<file path="src/rtl/fir_sym_tdm.sv">
// Symmetric (linear-phase) time-multiplexed FIR: one pre-adder and one MAC fold the
// N_TAPS-long delay line into N_TAPS/2 products, then round, saturate and register.
module fir_sym_tdm #(
   parameter int WIDTH_DATA = 8,
   parameter int WIDTH_COEF = 8,
   parameter int N_TAPS     = 16,
   parameter int WIDTH_OUT  = 8,
   parameter int SHIFT      = 7
) (
   input  logic                                clk,
   input  logic                                rst,
   input  logic                                in_valid,
   output logic                                in_ready,
   input  logic signed [WIDTH_DATA-1:0]        din,
   input  logic                                coef_we,
   input  logic        [$clog2(N_TAPS/2)-1:0]  coef_addr,
   input  logic signed [WIDTH_COEF-1:0]        coef_data,
   output logic                                out_valid,
   output logic signed [WIDTH_OUT-1:0]         dout,
   output logic                                busy,
   output logic        [1:0]                   state_dbg
);

   localparam int HALF    = N_TAPS / 2;
   localparam int AW      = $clog2(HALF);
   localparam int XW      = $clog2(N_TAPS);
   localparam int WPRE    = WIDTH_DATA + 1;
   localparam int WPROD   = WPRE + WIDTH_COEF;
   localparam int WACC    = WPROD + $clog2(HALF);
   localparam int WSUM    = WACC + 1;
   localparam int RND_POS = (SHIFT > 0) ? SHIFT - 1 : 0;

   localparam logic        [WSUM-1:0] RND_V = (SHIFT > 0) ? (WSUM'(1) << RND_POS) : '0;
   localparam logic signed [WSUM-1:0] OMAX  = {{(WSUM-WIDTH_OUT+1){1'b0}}, {(WIDTH_OUT-1){1'b1}}};
   localparam logic signed [WSUM-1:0] OMIN  = ~OMAX;

   typedef enum logic [1:0] {
      IDLE = 2'd0,
      MAC  = 2'd1,
      OUT  = 2'd2
   } state_t;

   state_t                        state_q, state_d;
   logic        [AW-1:0]          k_q, k_d;
   logic signed [WACC-1:0]        acc_q, acc_d;
   logic signed [WIDTH_DATA-1:0]  x_q [N_TAPS];
   logic signed [WIDTH_COEF-1:0]  c_q [HALF];
   logic signed [WIDTH_OUT-1:0]   dout_q, dout_d;
   logic                          out_valid_q, out_valid_d;
   logic                          shift_en, coef_wr;

   logic signed [WIDTH_DATA-1:0]  x_near, x_far;
   logic signed [WPRE-1:0]        pre;
   logic signed [WPROD-1:0]       prod;
   logic signed [WSUM-1:0]        sum_r, shr;
   logic signed [WIDTH_OUT-1:0]   sat;

   // Tap k and its mirror N_TAPS-1-k share coefficient c[k], so they are summed first.
   always_comb begin
      x_near = x_q[XW'(k_q)];
      x_far  = x_q[XW'(N_TAPS - 1) - XW'(k_q)];
      pre    = WPRE'(x_near) + WPRE'(x_far);
      prod   = WPROD'(pre) * WPROD'(c_q[k_q]);
      sum_r  = WSUM'(acc_q) + RND_V;
      shr    = sum_r >>> SHIFT;
      if (shr > OMAX) begin
         sat = WIDTH_OUT'(OMAX);
      end else if (shr < OMIN) begin
         sat = WIDTH_OUT'(OMIN);
      end else begin
         sat = WIDTH_OUT'(shr);
      end
   end

   // Input handshake: a sample transfers on a rising edge where in_valid && in_ready;
   // in_ready is high exactly in IDLE and the source holds din/in_valid until then.
   always_comb begin
      state_d     = state_q;
      k_d         = k_q;
      acc_d       = acc_q;
      dout_d      = dout_q;
      out_valid_d = 1'b0;
      shift_en    = 1'b0;
      coef_wr     = 1'b0;
      case (state_q)
         IDLE: begin
            coef_wr = coef_we;
            if (in_valid) begin
               shift_en = 1'b1;
               acc_d    = '0;
               k_d      = '0;
               state_d  = MAC;
            end
         end
         MAC: begin
            acc_d = acc_q + WACC'(prod);
            k_d   = k_q + AW'(1);
            if (k_q == AW'(HALF - 1)) begin
               state_d = OUT;
            end
         end
         OUT: begin
            dout_d      = sat;
            out_valid_d = 1'b1;
            state_d     = IDLE;
         end
         default: begin
            state_d = IDLE;
         end
      endcase
   end

   always_ff @(posedge clk) begin
      if (rst) begin
         state_q     <= IDLE;
         k_q         <= '0;
         acc_q       <= '0;
         dout_q      <= '0;
         out_valid_q <= 1'b0;
         for (int i = 0; i < N_TAPS; i++) x_q[i] <= '0;
         for (int i = 0; i < HALF; i++) c_q[i] <= '0;
      end else begin
         state_q     <= state_d;
         k_q         <= k_d;
         acc_q       <= acc_d;
         dout_q      <= dout_d;
         out_valid_q <= out_valid_d;
         if (shift_en) begin
            x_q[0] <= din;
            for (int i = 1; i < N_TAPS; i++) x_q[i] <= x_q[i-1];
         end
         if (coef_wr) begin
            c_q[coef_addr] <= coef_data;
         end
      end
   end

   assign in_ready  = (state_q == IDLE);
   assign busy      = (state_q != IDLE);
   assign out_valid = out_valid_q;
   assign dout      = dout_q;
   assign state_dbg = state_q;

endmodule

</file>
<file path="config.mk">
export PLATFORM = asap7
export DESIGN_NAME = fir_sym_tdm
export DESIGN_NICKNAME = d
export VERILOG_FILES = /design/src/rtl/fir_sym_tdm.sv
export SDC_FILE = /design/constraint.sdc
export NUM_CORES = 1
export LEC_CHECK = 0
export BUFFER_PORTS_ARGS = -buffer_cell BUFx4_ASAP7_75t_R
export CAP_MARGIN = 20
export CORE_MARGIN = 0.5
export CORE_UTILIZATION = 30
export CORNER = TC
export CTS_BUF_LIST = BUFx4_ASAP7_75t_R BUFx8_ASAP7_75t_R BUFx16f_ASAP7_75t_R
export DETAILED_ROUTE_END_ITERATION = 10
export GPL_TIMING_DRIVEN = 0
export HOLD_SLACK_MARGIN = 5.0
export SYNTH_ARGS = -nofsm -noshare
export SYNTH_HDL_FRONTEND = slang
export SYNTH_SLANG_ARGS = --single-unit
</file>
<file path="constraint.sdc">
# times in ps, capacitances in fF
create_clock -name clk -period 2670 [get_ports clk]
set_input_delay 267 -clock clk [delete_from_list [all_inputs] [get_ports clk]]
set_output_delay 267 -clock clk [all_outputs]
set_load 10 [all_outputs]
</file>
==> results of run 1 <==
==> stage by stage <==
step / util [%] / hold WS, ps / setup WS, ps / instance area (sq um)
final: 32.8 / 50.1 / 1376 / 222
after global routing: 32.8 / 54.3 / 1315 / 222
after CTS: 32.8 / 52.2 / 1369 / 222
after detailed placement: 32.0 / 52.2 / 1372 / 216
after global placement: 32.0 / 51.8 / 1386 / 216
after floorplan: - / 50.5 / 1500 / 206
==> critical path: cells and delay by family, from the launching register on <==
family,cells,cell delay (ps)
adder cells (fa/ha/maj),11,540
AO/OA/AOI/OAI,11,305
buffers and inverters,7,184
AND/OR/NAND/NOR,5,133
flip-flops,1,77
XOR/XNOR,1,29
==> routing by layer <==
metal | share of wire [%] | vias to the layer above | global-route usage (%)
M7 | 0 | - | 0
M3 | 48 | 521 | 13.7
M1 | - | 5223 | -
M5 | 1.4 | 0 | 0.742
M4 | 6.8 | 39 | 1.46
M6 | 0 | 0 | 0
M2 | 44 | 7660 | 18.2
==> how the worst max path moves through the flow <==
stage,from,end,slack [ps],cells after the start
final,flop,acc_q[19],1376,35
after global routing,flop,acc_q[19],1315,35
after CTS,flop,acc_q[19],1369,35
after detailed placement,flop,acc_q[19],1372,35
after global placement,flop,acc_q[19],1386,35
after floorplan,flop,acc_q[19],1500,35
==> layout by cell type (no fill, tap or decap), drive strengths merged, types with 2 or more instances in the layout <==
cell type,Yosys,layout
OR3,82,82
FA,71,71
NAND2,137,137
AOI21,15,15
AO33,3,3
DFFHQN,229,229
OA22,4,4
NOR2,13,13
AO211,3,3
OAI21,43,43
XOR2,30,30
CKINVDC,0,3
AO221,6,6
AOI211,8,8
OA21,57,57
NAND3,2,2
OAI22,148,148
OA211,76,76
XNOR2,65,65
AO21,83,83
AND3,26,26
OR4,7,7
AND2,38,38
AO32,3,3
MAJ,24,24
INV,250,253
NOR3,3,3
OR2,44,44
BUF,99,150
==> sequential cells by signal (all words and copies together), names as in the netlist, named ones only <==
name	count
c_q	64
x_q	128
dout	8
state_dbg	2
acc_q	20
out_valid	1
k_q	3
==> where the power goes <==
part           total [mW]  leakage, nW  switching (mW)  internal, mW
clock network      0.0767         8.10          0.0384        0.0383
logic               0.218          143           0.114         0.104
registers           0.114         50.3         0.00527         0.108
==> Yosys cell counts, types with 2 or more instances <==
library cell / instances / area [sq um]
OA211x2: 76 / 8.86
NAND2x1: 136 / 11.9
INVx2: 3 / 0.175
AO33x2: 3 / 0.437
OAI21x1: 43 / 5.02
AO221x1: 6 / 0.875
INVx1: 247 / 10.8
AO21x2: 2 / 0.204
OA21x2: 57 / 5.82
OAI22x1: 148 / 21.6
MAJx2: 24 / 3.15
AO21x1: 81 / 7.09
BUFx2: 82 / 5.98
OR2x2: 44 / 3.85
BUFx12f: 2 / 0.525
XOR2x2: 29 / 4.65
XNOR2x1: 2 / 0.350
OR3x1: 82 / 7.17
DFFHQNx1: 229 / 66.8
OA22x2: 4 / 0.583
OR4x1: 7 / 0.714
XNOR2x2: 63 / 10.1
AOI21x1: 15 / 1.75
BUFx4: 2 / 0.204
AO211x2: 3 / 0.700
AOI211x1: 8 / 1.40
NAND3x1: 2 / 0.321
BUFx6f: 2 / 0.292
AND2x2: 38 / 3.32
AND3x1: 25 / 2.19
BUFx3: 10 / 0.875
NOR3x1: 3 / 0.481
NOR2x1: 13 / 1.14
FAx1: 71 / 14.5
AO32x1: 3 / 0.350
==> layout make-up <==
| class | count | area (sq um) |
|---|---|---|
| timing repair buffer | 34 | 3.47 |
| inverter | 250 | 11.0 |
| clock inverter | 6 | 1.28 |
| fill | 3187 | 454 |
| sequential | 229 | 66.8 |
| multi-input combinational | 997 | 120 |
| tap | 241 | 7.03 |
| buffer | 99 | 7.99 |
| clock buffer | 17 | 4.65 |
==> cells by family (layout without fill, tap and decap cells) <==
kind of cell,after synthesis,count (layout)
AND/OR/NAND/NOR,355,355
buffers and inverters,349,406
XOR/XNOR,95,95
AO/OA/AOI/OAI,452,452
adder cells (fa/ha/maj),95,95
flip-flops,229,229
==> metrics.cfg, run 1 <==
[route]
wl_m3_microns=2030
wl_per_cell_microns=2.28
drcViolationCount=0
wl_m2_microns=1890
drtPass1Iterations=4
drtIter0Drc=230
vias=13443
ant_nets=0
wl_m4_microns=290
routed_via_density=7.18
drt-total-wl_microns=4270

[placement]
gp_congestion=0.533
placedCellCount=1850
numPortBuffers=34
dp_hpwl_microns=3300

[yosys]
syn_area_per_cell_sq_um=0.130
synth_area_sq_um=206
synth_seq_cells=229
yosys.area_share.simple_pct=15.4
ys.flop_type=DFFHQNx1
postSynthCellCount=1575
netlist-cell-type-count=45
ys_seq_area_share_pct=32.5
synth_xor_area_share_pct=7.43
yosys_warnings=1
synth_compound_gate_area_share_pct=26.9
synth_fa_ha_area_share_pct=8.58
synth_fp_nets=1669
synth_comb_area_leader=compound AO/OA/AOI/OAI gates
async_flop_share_pct=0

[timing]
rsz0062_at_grt=no
setup_viol=0
hold_violations=0
worst_pin_slew_ps=124
clock_skew_ps=8.91
setup_tns_ps=0
period_minus_slack_ps=1294
min_period_over_period_pct=48.5
slew_headroom_pct=61.4
maxSlewViolCount=0
max_freq_mhz=773

[clocking]
path_clk_slew_ps=21
cts_root_buf=BUFx8
cts.sinks=229
post_cts_resized=0
numCtsBuffers=15
tritoncts=done
clk_latency_ps=87
h-tree-depth=1
clockBufferDepth=3
cts_setup_buffers=0
hold_buffers=0

[layout]
antenna_cells=0
synthToLayoutAreaGrowth_pct=7.99
layout.cells.non_filler=1873
drive_above_1_share_pct=31.1
nNetsFinal=1720

[worst_setup_path]
r2r_setup_slack_ps=1376
cp_common_cell=FAx1
critPathSlowestCell=FAx1
r2r-end=acc_q[19]
required_ps=2741
cp_data_arrival_time_ps=1365
startpoint_type=flop
critPathMaxFanout=10
path_class=reg2reg
worst-r2r-cell-count=35
critPathCaptureType=flop
critPathMaxStageDelay_ps=90

[flow_run]
cap_violations=0

[power]
leakage_nw=201
p_per_area_nw_per_um2=1840
p_total_mw=0.408
ir_drop_mv=0.784

[worst_hold_path]
hold_depth=1
hold_class=reg2reg
hold_path_startpoint=x_q[9][5]
whs_endpoint=x_q[10][5]

[floorplanning]
die_area_sq_um=738
start_util_pct=30.4
rows=96
core_sq_um=676
boundaryPins=36
die_h_microns=27.2
die_w_microns=27.2

[global_routing]
grt_pass1_wl_microns=6730
grt_max_degree=25
grt_pass1_vias=12533
overflow=0
grt.total_usage_pct=7.01

[outcome]
run_status=complete, no violations

Power figures use the tool's default switching activity.
==> inputs of run 2 (changes only) <==
Clock period 2670 ps to 1070 ps, I/O delays scaled along.
==> metrics.cfg, run 2 (synthesis results as in run 1) <==
[timing]
maxSlewViolCount=0
hold_violations=0
period_minus_slack_ps=1224
fin_hold_ws_ps=46.8
final.setup.worst_slack_ps=-154
min_period_over_period_pct=114
clock_skew_ps=8.77
max_freq_mhz=817
slew_headroom_pct=61.9
rsz0062_at_grt=yes
setup_viol=10
worst_pin_slew_ps=122
setup_tns_ps=-803

[clocking]
cts_root_buf=BUFx8
clk_latency_ps=86
clockBufferDepth=3
h-tree-depth=1
tritoncts=done
numCtsBuffers=15
cts.sinks=229
path_clk_slew_ps=17

[worst_setup_path]
startpoint_type=flop
r2r_setup_slack_ps=-154
required_ps=1134
critPathMaxFanout=6
path_class=reg2reg
critPathMaxStageDelay_ps=79
critPathCaptureType=flop
cp_common_cell=FAx1
critPathSlowestCell=DFFHQNx2
cp_data_arrival_time_ps=1288

[floorplanning]
die_w_microns=27.2
die_area_sq_um=738
core_sq_um=676
start_util_pct=30.4
boundaryPins=36
rows=96
die_h_microns=27.2

[layout]
fin_area_sq_um=224
largest-register=x_q
multi_input_area_sq_um=120
seqCellArea_sq_um=66.8
top_regs=x_q x128, c_q x64, acc_q x20
nNetsFinal=1737
mostFrequentLayoutCell=INVx1
utilization_pct=33.1
synthToLayoutAreaGrowth_pct=8.98
layout.cells.non_filler=1893
drive_above_1_share_pct=32.1
fillers=3155
antenna_cells=0
largest_reg_flops=128
layout_common_cells=INVx1, DFFHQNx1, OAI22x1, NAND2x1, OR3x1

[global_routing]
grt_max_degree=24
grt_pass1_wl_microns=6740
grt.total_usage_pct=7.02
overflow=0
grt_pass1_vias=12524

[power]
p_sw_mw=0.401
ir_drop_mv=1.76
clock_power_share_pct=18.9
p_per_area_nw_per_um2=4680
p_total_mw=1.05
leakage_nw=206
power_frac_comb_pct=54.0
swShare_pct=38.3
p_int_mw=0.646
p_seq_share_pct=27.1

[route]
wl_m2_microns=1820
drtPass1Iterations=4
ant_nets=0
routed_via_density=7.15
drcViolationCount=0
vias=13542
wl_per_cell_microns=2.25
drt-total-wl_microns=4270
drtIter0Drc=296
wl_m3_microns=2050
wl_m4_microns=312

[outcome]
violations=negative setup slack
run_status=finished with violations

[placement]
numPortBuffers=34
placedCellCount=1850
gp_congestion=0.541
place_ws_ps=-194
dpl_cell_area_sq_um=216
dp_hpwl_microns=3280

[worst_hold_path]
hold_class=in2reg

[flow_run]
cap_violations=0

-- run 2: changes by cell type in the layout (fill, tap and decap cells not counted), sizes merged --
cell	delta
BUF	+17
CKINVDC	-2
INV	+5
-- run 2: per-layer routing --
metal | up-vias | GRT usage, % | share of wire [%]
M7 | - | 0 | 0
M6 | 0 | 0 | 0
M5 | 2 | 1.01 | 2.1
M4 | 44 | 1.16 | 7.3
M3 | 568 | 13.9 | 48
M2 | 7668 | 18.1 | 43
M1 | 5260 | - | -
-- run 2: final timing paths --
kind	startpoint	to	depth (start not counted)
max	flop	acc_q[19]	35
min reg2reg	x_q[7][1]	x_q[8][1]	1
max reg2reg	flop	acc_q[19]	35
min	din[0]	x_q[0][0]	3
-- run 2: timing repair --
action / CTS / global route
setup buffers: 28 / 0
cloned: 1 / 0
resized for setup: 9 / 0
pin swaps: 26 / 8
hold buffers: 0 / 0
setup endpoints to repair: 11 / 12
-- run 2: critical path, delay by kind of cell (launching register included) --
| family | cells | cell delay, ps |
|---|---|---|
| AND/OR/NAND/NOR | 5 | 116 |
| flip-flops | 1 | 79 |
| buffers and inverters | 7 | 162 |
| XOR/XNOR | 1 | 29 |
| adder cells (fa/ha/maj) | 11 | 517 |
| AO/OA/AOI/OAI | 11 | 293 |
-- run 2: area by class of cell --
cell class                      instances  share of cell area, %
Sequential cell                       229                   29.8
Buffer                                 99                   3.74
Multi-Input combinational cell        997                   53.5
Inverter                              250                   4.91
Clock inverter                          9                  0.443
Tap cell                              241                   3.14
Timing Repair Buffer                   51                   2.27
Clock buffer                           17                   2.17
-- run 2: power by group through the flow --
stage | registers (mW) | logic, mW | clock network [mW]
3_3_place_gp | 0.292 | 0.543 | 0
2_1_floorplan | 0.290 | 0.500 | 0
6_report | 0.284 | 0.566 | 0.198
4_1_cts | 0.284 | 0.609 | 0.200
3_5_place_dp | 0.293 | 0.547 | 0
5_1_grt | 0.284 | 0.595 | 0.207
==> inputs of run 3 (changes only) <==
Settings changed: BUFFER_PORTS_ARGS -buffer_cell BUFx4_ASAP7_75t_R to -buffer_cell BUFx2_ASAP7_75t_R, CORE_UTILIZATION 30 to 40.
==> metrics.cfg, run 3 (synthesis results as in run 1) <==
[power]
p_seq_share_pct=27.5
leakage_nw=203
p_per_area_nw_per_um2=4690
clock_power_share_pct=18.1
swShare_pct=38.1
power_frac_comb_pct=54.4
p_sw_mw=0.395
p_int_mw=0.641
ir_drop_mv=1.78

[placement]
dpl_cell_area_sq_um=213
place_ws_ps=-190
dp_hpwl_microns=3220
gp_congestion=0.591
placedCellCount=1775
numPortBuffers=34

[clocking]
clk_latency_ps=84
tritoncts=done
h-tree-depth=1
numCtsBuffers=15
clockBufferDepth=3
hold_buffers=0
cts_root_buf=BUFx8
cts.sinks=229
path_clk_slew_ps=16

[floorplanning]
die_area_sq_um=560
die_h_microns=23.7
core_sq_um=507
start_util_pct=40.5
die_w_microns=23.7
boundaryPins=36
rows=83

[global_routing]
grt_pass1_vias=12250
overflow=0
grt.total_usage_pct=9.10
grt_max_degree=23
grt_pass1_wl_microns=6600

[layout]
drive_above_1_share_pct=32.2
antenna_cells=0
top_regs=x_q x128, c_q x64, acc_q x20
nNetsFinal=1742
layout_common_cells=INVx1, DFFHQNx1, OAI22x1, NAND2x1, BUFx2
utilization_pct=43.5
synthToLayoutAreaGrowth_pct=7.38
largest-register=x_q
fillers=2505
mostFrequentLayoutCell=INVx1
largest_reg_flops=128
layout.cells.non_filler=1821
fin_area_sq_um=221

[worst_hold_path]
hold_class=in2reg
hold_path_startpoint=din[2]

[timing]
slew_headroom_pct=61.4
clock_skew_ps=8.31
rsz0062_at_grt=yes
min_period_over_period_pct=112
maxSlewViolCount=0
setup_viol=10
final.setup.worst_slack_ps=-132
hold_violations=0
period_minus_slack_ps=1202
max_freq_mhz=832
worst_pin_slew_ps=123

[worst_setup_path]
critPathCaptureType=flop
critPathMaxFanout=10
path_class=reg2reg
critPathSlowestCell=DFFHQNx2
startpoint_type=flop
cp_data_arrival_time_ps=1267
required_ps=1135
critPathMaxStageDelay_ps=79

[route]
ant_nets=0
drtPass1Iterations=4
wl_m2_microns=1850
wl_m3_microns=2020
routed_via_density=7.42
vias=13506
drcViolationCount=0
wl_per_cell_microns=2.31
drtIter0Drc=321
drt-total-wl_microns=4200
wl_m4_microns=260

[outcome]
run_status=finished with violations
violations=negative setup slack

[flow_run]
cap_violations=0

-- run 3: power by group through the flow --
| stage | Combinational, mW | Clock (mW) | Sequential (mW) |
|---|---|---|---|
| floorplan | 0.500 | 0 | 0.290 |
| global placement | 0.541 | 0 | 0.293 |
| detailed placement | 0.544 | 0 | 0.293 |
| CTS | 0.561 | 0.189 | 0.285 |
| global route | 0.590 | 0.197 | 0.285 |
| finish | 0.564 | 0.187 | 0.285 |
-- run 3: worst paths after layout --
path / slack [ps] / depth (start not counted) / endpoint
hold / removal: 43 / 3 / x_q[0][2]
setup / recovery: -132 / 37 / acc_q[19]
setup reg to reg: -132 / 37 / acc_q[19]
hold reg to reg: 53 / 1 / x_q[15][0]
-- run 3: stage by stage --
| step | total power, mW | hold slack [ps] | setup TNS [ps] |
|---|---|---|---|
| finish | 1.04 | 42.8 | -555 |
| detailed placement | 0.838 | 52.8 | -870 |
| floorplan | 0.790 | 50.5 | -94.9 |
| global route | 1.07 | 38.1 | -988 |
| global placement | 0.834 | 52.1 | -779 |
| CTS | 1.04 | 40.0 | -560 |
-- run 3: what timing repair did --
item | CTS | global route
pin swaps | 28 | 7
endpoints found under the hold margin | 0 | 0
setup endpoints to repair | 11 | 10
setup buffers | 18 | 4
gates resized for setup | 6 | 1
gates cloned | 0 | 0
-- run 3: critical path, delay by kind of cell, from the launching register on --
| kind | cells | cell delay, ps |
|---|---|---|
| AOI/OAI and AO/OA | 12 | 325 |
| adders and majority gates | 8 | 284 |
| buffers and inverters | 9 | 245 |
| xor gates and xnor gates | 2 | 80 |
| DFF | 1 | 79 |
| and+or+nand+nor | 6 | 162 |
-- run 3: per-layer routing --
layer	vias up	part of all wire, %	global-route usage, %
M1	5266	-	-
M6	2	0	0
M4	54	6.2	1.30
M7	-	0.071	0
M2	7677	44	23.8
M5	2	1.6	1.14
M3	505	48	18.0
-- run 3: layout make-up --
| class | instances | area [sq um] | share of cell area (%) |
|---|---|---|---|
| plain buffers | 99 | 8.35 | 3.79 |
| inverters | 250 | 11.0 | 4.98 |
| clock inverters | 7 | 0.758 | 0.344 |
| well taps | 166 | 4.84 | 2.19 |
| multi-input cells | 997 | 120 | 54.3 |
| flip-flops and latches | 229 | 66.8 | 30.3 |
| repair buffers | 56 | 4.46 | 2.02 |
| clock buffers | 17 | 4.65 | 2.11 |
